--- src/rtl/qpsk_pkg.sv ---
// Shared definitions for the QPSK transmit path: frame sequencer states,
// the default inter-frame gap word and the converter's symbol amplitudes.
package qpsk_pkg;

   // Frame sequencer states, one-hot encoded
   typedef enum logic [3:0] {
      IDLE     = 4'b0001,
      PREAMBLE = 4'b0010,
      PAYLOAD  = 4'b0100,
      GAP      = 4'b1000
   } state_e;

   // Data word sent during the inter-frame gap unless overridden
   localparam logic [31:0] DEFAULT_GAP_WORD = 32'h0000_0000;

   // Per-rail symbol amplitude used by the dibit converter: 1/sqrt(2) in Q1.15
   localparam logic signed [15:0] QPSK_AMP_POS = 16'sd23170;
   localparam logic signed [15:0] QPSK_AMP_NEG = -16'sd23170;

   // Map one bit of a dibit onto its rail level (0 -> positive, 1 -> negative)
   function automatic logic signed [15:0] qpsk_level(input logic bit_v);
      return bit_v ? QPSK_AMP_NEG : QPSK_AMP_POS;
   endfunction

endpackage

--- src/rtl/qpsk_frame_scheduler.sv ---
// Frame sequencer ahead of the QPSK converter: emits preamble words, then
// payload words passed through from the upstream stream, then gap words.
// Frame parameters are captured at frame start; the output is one register stage.
module qpsk_frame_scheduler
   import qpsk_pkg::*;
#(
   parameter logic [31:0] GAP_WORD = DEFAULT_GAP_WORD,
   parameter int unsigned LEN_W    = 16
) (
   input  logic             clk,
   input  logic             reset,
   input  logic             enable,
   input  logic [31:0]      cfg_preamble,
   input  logic [3:0]       cfg_pre_len,
   input  logic [LEN_W-1:0] cfg_payload_len,
   input  logic [7:0]       cfg_gap_len,
   input  logic [31:0]      in_tdata,
   input  logic             in_tvalid,
   output logic             in_tready,
   output logic [31:0]      out_tdata,
   output logic             out_tvalid,
   input  logic             out_tready,
   output logic             out_tlast,
   output logic             frame_done,
   output logic             underflow,
   output logic             busy
);

   state_e           state_q, state_d;
   logic [31:0]      out_tdata_q, out_tdata_d;
   logic             out_tvalid_q, out_tvalid_d;
   logic             out_tlast_q, out_tlast_d;
   logic             frame_done_q, frame_done_d;
   logic             underflow_q, underflow_d;
   logic [31:0]      pre_word_q, pre_word_d;
   logic [3:0]       pre_cnt_q, pre_cnt_d;
   logic [LEN_W-1:0] pay_cnt_q, pay_cnt_d;
   logic [7:0]       gap_cnt_q, gap_cnt_d;

   logic             load;
   logic             start;
   logic             in_rdy;
   logic             pre_fire;
   logic [3:0]       pre_rem;
   logic [LEN_W-1:0] pay_rem;
   logic [7:0]       gap_rem;
   logic [31:0]      pre_word;

   // Handshake qualifiers and the frame parameters in force this cycle
   always_comb begin
      load   = !out_tvalid_q || out_tready;
      start  = (state_q == IDLE) && enable && load
               && ((cfg_pre_len != '0) || (cfg_payload_len != '0))
               && (in_tvalid || (cfg_payload_len == '0));
      in_rdy = (state_q == PAYLOAD) && load && (pay_cnt_q != '0);
      // The first preamble word is loaded in the start cycle itself, before the
      // latches hold the new frame, so that cycle reads the cfg inputs directly.
      if (state_q == IDLE) begin
         pre_rem  = cfg_pre_len;
         pay_rem  = cfg_payload_len;
         gap_rem  = cfg_gap_len;
         pre_word = cfg_preamble;
      end else begin
         pre_rem  = pre_cnt_q;
         pay_rem  = pay_cnt_q;
         gap_rem  = gap_cnt_q;
         pre_word = pre_word_q;
      end
      pre_fire = load && ((state_q == PREAMBLE) || (start && (cfg_pre_len != '0)));
   end

   // Next-state logic for the sequencer, the counters and the output stage
   always_comb begin
      state_d      = state_q;
      out_tdata_d  = out_tdata_q;
      out_tvalid_d = out_tvalid_q;
      out_tlast_d  = out_tlast_q;
      frame_done_d = out_tvalid_q && out_tready && out_tlast_q;
      underflow_d  = underflow_q;
      pre_word_d   = pre_word_q;
      pre_cnt_d    = pre_cnt_q;
      pay_cnt_d    = pay_cnt_q;
      gap_cnt_d    = gap_cnt_q;

      if (load) begin
         out_tvalid_d = 1'b0;
         out_tlast_d  = 1'b0;
      end

      case (state_q)
         IDLE: begin
            if (!enable) underflow_d = 1'b0;
            if (start) begin
               pre_word_d = cfg_preamble;
               pre_cnt_d  = cfg_pre_len;
               pay_cnt_d  = cfg_payload_len;
               gap_cnt_d  = cfg_gap_len;
               if (cfg_pre_len == '0) state_d = PAYLOAD;
            end
         end
         PREAMBLE: begin
         end
         PAYLOAD: begin
            if (load && !in_tvalid) underflow_d = 1'b1;
            if (in_rdy && in_tvalid) begin
               out_tdata_d  = in_tdata;
               out_tvalid_d = 1'b1;
               out_tlast_d  = (pay_cnt_q == LEN_W'(1));
               pay_cnt_d    = pay_cnt_q - LEN_W'(1);
               if (pay_cnt_q == LEN_W'(1)) state_d = (gap_cnt_q != '0) ? GAP : IDLE;
            end
         end
         GAP: begin
            if (load) begin
               out_tdata_d  = GAP_WORD;
               out_tvalid_d = 1'b1;
               out_tlast_d  = 1'b0;
               gap_cnt_d    = gap_cnt_q - 8'd1;
               if (gap_cnt_q == 8'd1) state_d = IDLE;
            end
         end
         default: state_d = IDLE;
      endcase

      if (pre_fire) begin
         out_tdata_d  = pre_word;
         out_tvalid_d = 1'b1;
         out_tlast_d  = (pre_rem == 4'd1) && (pay_rem == '0);
         pre_cnt_d    = pre_rem - 4'd1;
         if (pre_rem == 4'd1) begin
            if (pay_rem != '0)      state_d = PAYLOAD;
            else if (gap_rem != '0) state_d = GAP;
            else                    state_d = IDLE;
         end else begin
            state_d = PREAMBLE;
         end
      end
   end

   // State, counter and output registers; reset abandons any frame in flight
   always_ff @(posedge clk or posedge reset) begin
      if (reset) begin
         state_q      <= IDLE;
         out_tdata_q  <= '0;
         out_tvalid_q <= 1'b0;
         out_tlast_q  <= 1'b0;
         frame_done_q <= 1'b0;
         underflow_q  <= 1'b0;
         pre_word_q   <= '0;
         pre_cnt_q    <= '0;
         pay_cnt_q    <= '0;
         gap_cnt_q    <= '0;
      end else begin
         state_q      <= state_d;
         out_tdata_q  <= out_tdata_d;
         out_tvalid_q <= out_tvalid_d;
         out_tlast_q  <= out_tlast_d;
         frame_done_q <= frame_done_d;
         underflow_q  <= underflow_d;
         pre_word_q   <= pre_word_d;
         pre_cnt_q    <= pre_cnt_d;
         pay_cnt_q    <= pay_cnt_d;
         gap_cnt_q    <= gap_cnt_d;
      end
   end

   assign in_tready  = in_rdy;
   assign out_tdata  = out_tdata_q;
   assign out_tvalid = out_tvalid_q;
   assign out_tlast  = out_tlast_q;
   assign frame_done = frame_done_q;
   assign underflow  = underflow_q;
   assign busy       = (state_q != IDLE);

endmodule

--- config.mk ---
export PLATFORM = ihp-sg13g2
export DESIGN_NAME = qpsk_frame_scheduler
export DESIGN_NICKNAME = d
export VERILOG_FILES = /design/src/rtl/qpsk_pkg.sv /design/src/rtl/qpsk_frame_scheduler.sv
export SDC_FILE = /design/constraint.sdc
export NUM_CORES = 1
export LEC_CHECK = 0
export BUFFER_PORTS_ARGS = -buffer_cell sg13g2_buf_2
export CAP_MARGIN = 20
export CORE_MARGIN = 24
export CORE_UTILIZATION = 30
export DETAILED_ROUTE_END_ITERATION = 16
export RECOVER_POWER = 50
export SLEW_MARGIN = 5
export SYNTH_ARGS = -nofsm -noshare
export SYNTH_HDL_FRONTEND = slang
export SYNTH_SLANG_ARGS = --single-unit
--- constraint.sdc ---
create_clock -name clk -period 2.77 [get_ports clk]
set_clock_uncertainty 0.2 [all_clocks]
set_input_delay 0.4155 -clock clk [delete_from_list [all_inputs] [get_ports clk]]
set_output_delay 0.4155 -clock clk [all_outputs]
set_load 0.01 [all_outputs]
## After elaboration in Yosys (flattened, before gate mapping)

Cells that the tools add are included.

- Register bits: 100
- Input port bits: 97

- Mux-type cells: 42
- Reductions and logical operators: 40
- Eq/ne operators: 20
- Add/sub/neg operators: 3

Operators with widths:

| cell | count |
|---|---|
| two-way mux 32 bit | 4 |
| case mux 32 bit (2 select lines) | 1 |
| two-way mux 4 bit | 15 |
| two-way mux 16 bit | 3 |
| nonzero test 16 bit | 3 |
| zero test 16 bit | 2 |
| case mux 16 bit (2 select lines) | 1 |
| two-way mux 8 bit | 3 |
| equality test 16 x 1 -> 1 bit, second input constant | 1 |
| case mux 4 bit (4 select lines) | 1 |
| case mux 8 bit (2 select lines) | 1 |
| nonzero test 8 bit | 2 |
| subtractor 16 x 1 -> 16 bit, second input constant | 1 |
| logical AND 1 bit | 13 |
| AND reduction 3 bit | 4 |
| two-way mux 1 bit | 10 |
| != test 3 x 2 -> 1 bit, second input constant | 3 |
| != test 3 bit, second input constant | 3 |
| equality test 4 x 1 -> 1 bit, second input constant | 2 |
| equality test 8 x 1 -> 1 bit, second input constant | 1 |
| != test 2 bit, second input constant | 4 |
| nonzero test 2 bit | 4 |
| subtractor 8 x 1 -> 8 bit, second input constant | 1 |
| AND reduction 7 bit | 1 |
| 13 further kinds | 21 |

## Depth between registers and ports, before layout

Gate-level depths: netlist of the first run.

- Depth in word-level cells: 10
- Mapped depth: 9
- Depth with buffers taken out: 6

## Worst setup path after synthesis of the first run

OpenSTA, ideal clock, no wires.

- Path type: input to register
- Start: input cfg_pre_len[0]
- End: register out_tdata_q[16] (netlist: out_tdata[16])
- Data required time: 2448 ps
- Path slack: 1015 ps
- Buffers on the path: 3
- Stages: 9
- Data arrival time: 1434 ps
- Path through: buf_2 > or4_1 > and4_1 > a221oi_1 > buf_4 > buf_2 > nand2b_1 > nand2_1 > mux2_1

- Word-level cells in the longest chain between the ends: 9
- Elaborated cells on any way between the ends: 12
- Classes of those cells: eq/ne: 2; mux: 1; reduce/logical: 9

RTL lines:

| element | line | text |
|---|---|---|
| start, declared | qpsk_frame_scheduler.sv:14 | `input logic [3:0] cfg_pre_len,` |
| nonzero test 4 bit * | qpsk_frame_scheduler.sv:53, qpsk_frame_scheduler.sv:69 |  |
| logical OR 1 bit | qpsk_frame_scheduler.sv:53 | `&& ((cfg_pre_len != '0) \|\| (cfg_payload_len != '0))` |
| logical AND 1 bit | qpsk_frame_scheduler.sv:53 |  |
| logical AND 1 bit | qpsk_frame_scheduler.sv:54 | `&& (in_tvalid \|\| (cfg_payload_len == '0));` |
| logical AND 1 bit * | qpsk_frame_scheduler.sv:69 | `pre_fire = load && ((state_q == PREAMBLE) \|\| (start && (cfg_pre_len != '0)));` |
| logical OR 1 bit * | qpsk_frame_scheduler.sv:69 |  |
| logical AND 1 bit * | qpsk_frame_scheduler.sv:69 |  |
| != test 3 x 2 -> 1 bit (no line), or another cell as far along | - |  |
| AND reduction 3 bit (no line) | - |  |
| end signal, assigned | qpsk_frame_scheduler.sv:155 | `out_tdata_q <= out_tdata_d;` |
| end, declared | qpsk_frame_scheduler.sv:30 | `logic [31:0] out_tdata_q, out_tdata_d;` |

Mark *: on every way between the ends. The rest lies on a longest branch, timed or not.
A chain may end at the register's enable or synchronous reset.

## Worst setup path in the final report of the first run

- Start: register state_q[1]
- End: register pre_word_q[25]

- Word-level cells in the longest chain between the ends: 6

RTL lines:

| element | line | text |
|---|---|---|
| start, declared | qpsk_frame_scheduler.sv:29 | `state_e state_q, state_d;` |
| start signal, assigned | qpsk_frame_scheduler.sv:154 | `state_q <= state_d;` |
| equality test 4 x 1 -> 1 bit * | qpsk_frame_scheduler.sv:52, qpsk_frame_scheduler.sv:90 |  |
| logical AND 1 bit (2 in series) | qpsk_frame_scheduler.sv:52 | `start = (state_q == IDLE) && enable && load` |
| logical AND 1 bit | qpsk_frame_scheduler.sv:53 |  |
| logical AND 1 bit | qpsk_frame_scheduler.sv:54 |  |
| AND reduction 2 bit (no line) * | - |  |
| end signal, assigned | qpsk_frame_scheduler.sv:160 | `pre_word_q <= pre_word_d;` |
| end, declared | qpsk_frame_scheduler.sv:35 | `logic [31:0] pre_word_q, pre_word_d;` |

Marks and branches as above.

==> flow_summary.yaml, run 1 <==
detailed_routing:
  vias: 4786
  routed_via_density: 6.10
  routedWlPerCell_um: 30.0
  top_layer_used: "Metal4"
  first_pass_iters: 4
  wl_metal3_mm: 11.2
  wl_metal4_um: 475
  ant_nets: 0
  drc: 0
  drt_iter0_drc: 181
  routed_wl_mm: 23.5
  wl_metal2_mm: 11.8
synthesis:
  syn-mean-instance-area_um2: 17.5
  synth-xor-area-share_pct: 0.275
  synth_comb_area_leader: "simple AND/OR/NAND/NOR gates"
  ys_types: 33
  yosysWarnings: 1
  ys_ff_latch: 100
  synth-simple-area-share_pct: 20.4
  ys_seq_area_share_pct: 46.4
  synth_compound_area_share_pct: 9.26
  muxShareOfSynthArea_pct: 17.0
  synth_ff_type: "dfrbpq_1"
  netlist_area_um2: 10600
  syn-num-nets: 700
  syn_inst: 603
finish:
  syn2layout_area_growth_pct: 17.9
  drive_gt1_share_pct: 17.6
  final_nets: 872
  multi_input_area_um2: 4960
  ff_latch_area_um2: 4900
  finalNonFillerCells: 785
  fillers: 2202
  antenna_cells: 0
hold_path:
  hold_path.class: "reg -> reg"
  min_to: "pay_cnt_q[15]$_DFFE_PP0P_"
  hold_depth: 2
  min_from: "pay_cnt_q[15]$_DFFE_PP0P_"
timing:
  fin_ws_ns: 0.720
  worst_pin_slew_ns: 0.431
  tns_ns: 0
  fin_crit_sh_pct: 74.0
  drv_fanout: 1
  setup_viol: 0
  hold-worst-slack_ns: 0.0874
  rsz0062_at_grt: "false"
  hold_viol: 0
  layout_min_cycle_time_ns: 2.05
  finalMaxSlewViolations: 0
  fmax_mhz: 488
  slew_headroom_pct: 82.8
critical_path:
  path_common_cell: "buf_1"
  r2r_cells: 7
  r2r_end: "pre_word_q[25]$_DFFE_PP0P_"
  startpoint_type: "flop"
  path_cells: "nor4_2, buf_1, buf_1, nand4_1, mux2_1, buf_1, mux2_1"
  slowest_delay_ns: 0.31
  r2r-start: "state_q[1]$_DFFE_PP0P_"
  rrSetupSlack_ns: 0.72
  crit_family: "buffers and inverters"
  cp.depth: 7
  path_max_fanout: 8
  worstPathArrival_ns: 2.04
  path_class: "reg -> reg"
  required_ns: 2.76
  end_kind: "flop"
  crit_path_top_delay_cell: "mux2_1"
  worst-path-buf-inv: 3
power_and_ir_drop:
  power_frac_clock_pct: 20.2
  p_sw_mw: 1.67
  leakagePower_nw: 1410
  power_mw: 6.55
  pwr-share-comb_pct: 31.3
  p_per_area_nw_per_um2: 527
  power_frac_seq_pct: 48.5
  vdd_ir_drop_max_mv: 7.66
  intPower_mw: 4.88
  swShare_pct: 25.5
placed_design:
  pre_cts_ws_ns: 0.427
  dp_hpwl_mm: 19.1
  place.gp.congestion: 0.574
  dp_cells: 756
  numPortBuffers: 134
clocking:
  clk_latency_ns: 0.30
  cts_resized: 0
  clkSinkCount: 100
  clk_pin_slew_ns: 0.03
  ctsHoldBuffers: 0
  cts_buffers: 17
  htreeDepth: 4
  cts_setup_buffers: 0
  cts_root_buf: "buf_8"
  cts_max_path_buffers: 2
  cts_tree: "done"
grt:
  grt_pass1_vias: 5009
  grt_usage_pct: 5.68
  grt-ovfl-total: 0
  grt_max_degree: 17
  grt_pass1_wl_mm: 35.0
  antenna_found_initial: 0
floorplan:
  design.core.area_um2: 34000
  ioPinCount: 135
  initial_core_util_pct: 31.1
  die_h_um: 236
  row_count: 48
  taps: 0
  die_area_um2: 55500
  dieWidth_um: 236
flow_run:
  drv_cap: 0
run_status:
  violations: "max-fanout violations"
  status: "finished with violations"
==> logic make-up (layout without fill, tap and decap cells) <==
group / after synthesis / after routing
DFF: 100 / 100
xor gates and xnor gates: 2 / 2
AOI/OAI and AO/OA: 99 / 99
buffers and inverters: 66 / 248
muxes: 99 / 99
and+or+nand+nor: 237 / 237
==> tightest hold or removal path, stage by stage (launching register included) <==
cell and delay [ns]:
dfrbpq_1 0.18, o21ai_1 0.04, nand2_1 0.04
==> cell type report <==
cell class                 instances  share of cell area [%]
inverter                          19                   0.832
clock inverter                    12                   0.525
sequential                       100                    39.4
timing repair buffer             200                    13.4
clock buffer                      17                    6.02
multi-input combinational        437                    39.9
==> how the worst max path moves through the flow <==
stage,from,end,slack [ns]
global placement,cfg_payload_len[11],gap_cnt_q[6]$_DFFE_PP0P_,0.45
global route,state_q[1]$_DFFE_PP0P_,pre_word_q[27]$_DFFE_PP0P_,0.55
finish,state_q[1]$_DFFE_PP0P_,pre_word_q[25]$_DFFE_PP0P_,0.72
detailed placement,cfg_payload_len[11],gap_cnt_q[6]$_DFFE_PP0P_,0.43
floorplan,reset,frame_done$_DFF_PP0_,0.22
CTS,state_q[1]$_DFFE_PP0P_,pre_word_q[27]$_DFFE_PP0P_,0.69
==> routing by layer <==
layer / up-vias / global-route usage [%]
Metal2: 2164 / 13.2
Metal1: 2557 / -
Metal5: - / 0
Metal4: 0 / 0.0554
Metal3: 65 / 9.77
==> registers in the layout, indices dropped and copies added, names as in the netlist <==
signal / flops
frame_done: 1
gap_cnt_q: 8
out_tdata: 32
out_tlast: 1
out_tvalid: 1
pay_cnt_q: 16
pre_cnt_q: 4
pre_word_q: 32
state_q: 4
underflow: 1
==> per-stage QoR <==
step,area (um2),utilization (%)
after floorplan,10600,-
after global placement,11700,34.4
after detailed placement,11700,34.4
after CTS,12500,36.8
after global routing,12400,36.6
final,12400,36.6
==> power by group through the flow <==
| stage | Clock (mW) | Sequential [mW] | Combinational, mW |
|---|---|---|---|
| floorplan | 0 | 3.17 | 1.63 |
| global placement | 0 | 3.19 | 2.09 |
| detailed placement | 0 | 3.20 | 2.11 |
| CTS | 1.36 | 3.18 | 2.12 |
| global route | 1.41 | 3.24 | 2.28 |
| finish | 1.32 | 3.18 | 2.05 |
==> synth_stat cells, drive strengths merged (9+ instances only) <==
cell	number	share of area (%)
a21oi	23	2.0
a22oi	15	1.5
and2	9	0.77
buf	47	5.6
dfrbpq	100	46
inv	19	0.98
mux2	99	17
nand2	59	4.1
nand2b	40	3.4
nand3	52	4.5
nor2	26	1.9
nor3	12	1.2
nor4	13	1.8
o21ai	51	4.4
==> layout by cell type (no fill, tap or decap), types with 10 or more instances in the layout <==
master and instances:
nand3_1 52, buf_16 16, nand2b_1 40, nor3_1 10, buf_2 109, mux2_1 99, nor2_1 23, a22oi_1 15
o21ai_1 51, inv_1 31, nand2_1 59, a21oi_1 22, buf_1 89, dfrbpq_1 100
Note: power is estimated with default switching activity, not from simulation.
==> run 2, diff against run 1 <==
ABC_AREA = 1   (was default)
clock period = 1.9 ns   (was 2.77 ns; I/O delays follow)
==> run 2 against run 1 <==
The run still ends with max-fanout violations unresolved. Synthesized area barely moved. Register-to-register slack lost 0.57 ns. Sequential power is 45% higher. Final cell count up 36%. Non-clock buffer count grew 105. Flip-flop and latch count unchanged. Via count grew 21%. Total power up 60%. Clock power increased by 48%. Critical path type is now reg -> out.
==> flow_summary.yaml, run 2 <==
critical_path:
  cp.depth: 6
  worstPathArrival_ns: 1.28
  r2r_cells: 11
  required_ns: 1.41
  crit_path_top_delay_cell: "dfrbpq_1"
  startpoint_type: "flop"
  path_cells: "nor2_2, nand2_2, buf_1, buf_2, buf_1, buf_2"
  path_max_fanout: 8
  end_kind: "primary output"
  worst-path-buf-inv: 4
  path_class: "reg -> out"
  rrSetupSlack_ns: 0.15
  crit_family: "buffers and inverters"
  slowest_delay_ns: 0.22
timing:
  tns_ns: 0
  worst_pin_slew_ns: 0.263
  fmax_mhz: 566
  fin_crit_sh_pct: 93.0
  layout_min_cycle_time_ns: 1.77
  setup_viol: 0
  hold_viol: 0
  finalMaxSlewViolations: 0
  drv_fanout: 1
  slew_headroom_pct: 89.5
  rsz0062_at_grt: "false"
detailed_routing:
  routed_via_density: 5.42
  ant_nets: 0
  routed_wl_mm: 24.8
  vias: 5774
  routedWlPerCell_um: 23.3
  first_pass_iters: 4
  drt_iter0_drc: 294
  drc: 0
clocking:
  clk_latency_ns: 0.30
  cts_tree: "done"
  htreeDepth: 4
  cts_root_buf: "buf_8"
  cts_max_path_buffers: 2
  clkSinkCount: 100
  cts_buffers: 17
  clk_pin_slew_ns: 0.03
finish:
  final_common_cell: "o21ai_1"
  layout_common_cells: "186 x o21ai_1, 136 x nand2_1, 132 x buf_2, 126 x buf_1, 114 x inv_1"
  fillers: 2220
  drive_gt1_share_pct: 17.7
  post-route-util_pct: 40.5
  final_nets: 1152
  finalNonFillerCells: 1065
  syn2layout_area_growth_pct: 30.4
  antenna_cells: 0
  design_area_um2: 13800
grt:
  grt-ovfl-total: 0
  grt_max_degree: 17
  grt_usage_pct: 6.01
  grt_pass1_wl_mm: 38.2
  antenna_found_initial: 0
  grt_pass1_vias: 6070
synthesis:
  netlist_area_um2: 10600
  syn-num-nets: 873
  synth_top_area_share_pct: 46.4
  yosys.area.top_type: "dfrbpq_1"
  syn_inst: 776
  ys_ff_latch: 100
  synth_area_leaders: "dfrbpq_1 46%, o21ai_1 16%, nand2_1 9.4%, inv_1 5.3%, nor2_1 4.5%"
  yosys-top-cells-count: "186 x o21ai_1, 136 x nand2_1, 102 x inv_1"
  synth_ff_type: "dfrbpq_1"
  yosysWarnings: 1
  syn-mean-instance-area_um2: 13.6
  ys_types: 29
  ys_seq_area_share_pct: 46.4
  yosys.cell_count.top_type: "o21ai_1"
flow_run:
  drv_cap: 0
floorplan:
  row_count: 48
  die_area_um2: 55500
  die_h_um: 236
  initial_core_util_pct: 31.1
  design.core.area_um2: 34000
  ioPinCount: 135
  dieWidth_um: 236
  taps: 0
placed_design:
  numPortBuffers: 134
  dp_hpwl_mm: 19.9
  place.gp.congestion: 0.534
  place_area_um2: 12400
  dp_cells: 1001
power_and_ir_drop:
  vdd_ir_drop_max_mv: 10.0
  leakagePower_nw: 1330
  p_per_area_nw_per_um2: 761
run_status:
  violations: "max-fanout violations"
  status: "finished with violations"
hold_path:
  hold_depth: 3
  hold_path.class: "in -> reg"
## run 2: cell count changes in the layout (fill, tap and decap cells not counted), sizes merged, moves of 48 or more
cell / before / now
o21ai: 51 / 186
mux2: 99 / 0
nand2: 59 / 146
inv: 31 / 115
buf: 217 / 288
nor2: 26 / 74
## run 2: final cells by class
cell class,count,area (um2),area share (%)
Inverter,103,566,4.11
Clock buffer,17,749,5.44
Sequential cell,100,4900,35.6
Multi-Input combinational cell,528,4580,33.2
Clock inverter,12,65.3,0.474
Timing Repair Buffer,305,2910,21.1
## run 2: report_power, final
part	internal (mW)	total (mW)	switching (mW)
clock	1.28	1.96	0.674
sequential	4.25	4.62	0.366
combinational	1.62	3.90	2.29
total	7.15	10.5	3.33
## run 2: what timing repair did
item | in CTS | in global routing
setup endpoints to repair | 1 | 2
pin swaps | 0 | 1
gates resized for setup | 1 | 1
endpoints found under the hold margin | 34 | 0
hold buffers | 34 | 0
setup buffers | 0 | 1
## run 2: kinds of logic (layout without fill, tap and decap cells)
kind of cell,Yosys count,count (layout),share of synthesized area (%)
AOI/OAI and AO/OA,234,234,20.2
DFF,100,100,46.4
buffers and inverters,148,437,10.2
xor gates and xnor gates,9,9,1.24
and+or+nand+nor,285,285,21.9
## run 2: through the flow
| stage | setup slack [ns] | power [mW] | hold slack (ns) |
|---|---|---|---|
| final | 0.134 | 10.5 | 0.0198 |
| after detailed placement | -0.117 | 8.54 | 0.0815 |
| after global routing | 0.00159 | 11.2 | 0.0181 |
| after CTS | 0.0930 | 10.6 | 0.00108 |
| after floorplan | 0.318 | 7.33 | 0.0652 |
| after global placement | -0.0632 | 8.46 | 0.0773 |
## run 2: layer usage
metal | vias to the layer above | GRT usage [%] | wire [um]
Metal1 | 3157 | - | -
Metal2 | 2533 | 14.8 | 13300
Metal3 | 84 | 9.76 | 11000
Metal4 | 0 | 0 | 533
Metal5 | - | 0 | 0
## run 2: worst min-delay path: cells and delay by family
kind	cells	cell delay, ns
compound gates	2	0.14
buf+inv	1	0.07
## run 2: worst paths after layout
kind / endpoint / startpoint
worst max register to register: state_q[0]$_DFFE_PP1P_ / state_q[1]$_DFFE_PP0P_
worst min-delay path: gap_cnt_q[0]$_DFFE_PP0P_ / cfg_gap_len[0]
worst max-delay path: busy / state_q[1]$_DFFE_PP0P_
max in group asynchronous: pay_cnt_q[14]$_DFFE_PP0P_ / reset
worst min register to register: pre_word_q[0]$_DFFE_PP0P_ / pre_word_q[0]$_DFFE_PP0P_
min in group asynchronous: out_tdata[18]$_DFFE_PP0P_ / reset
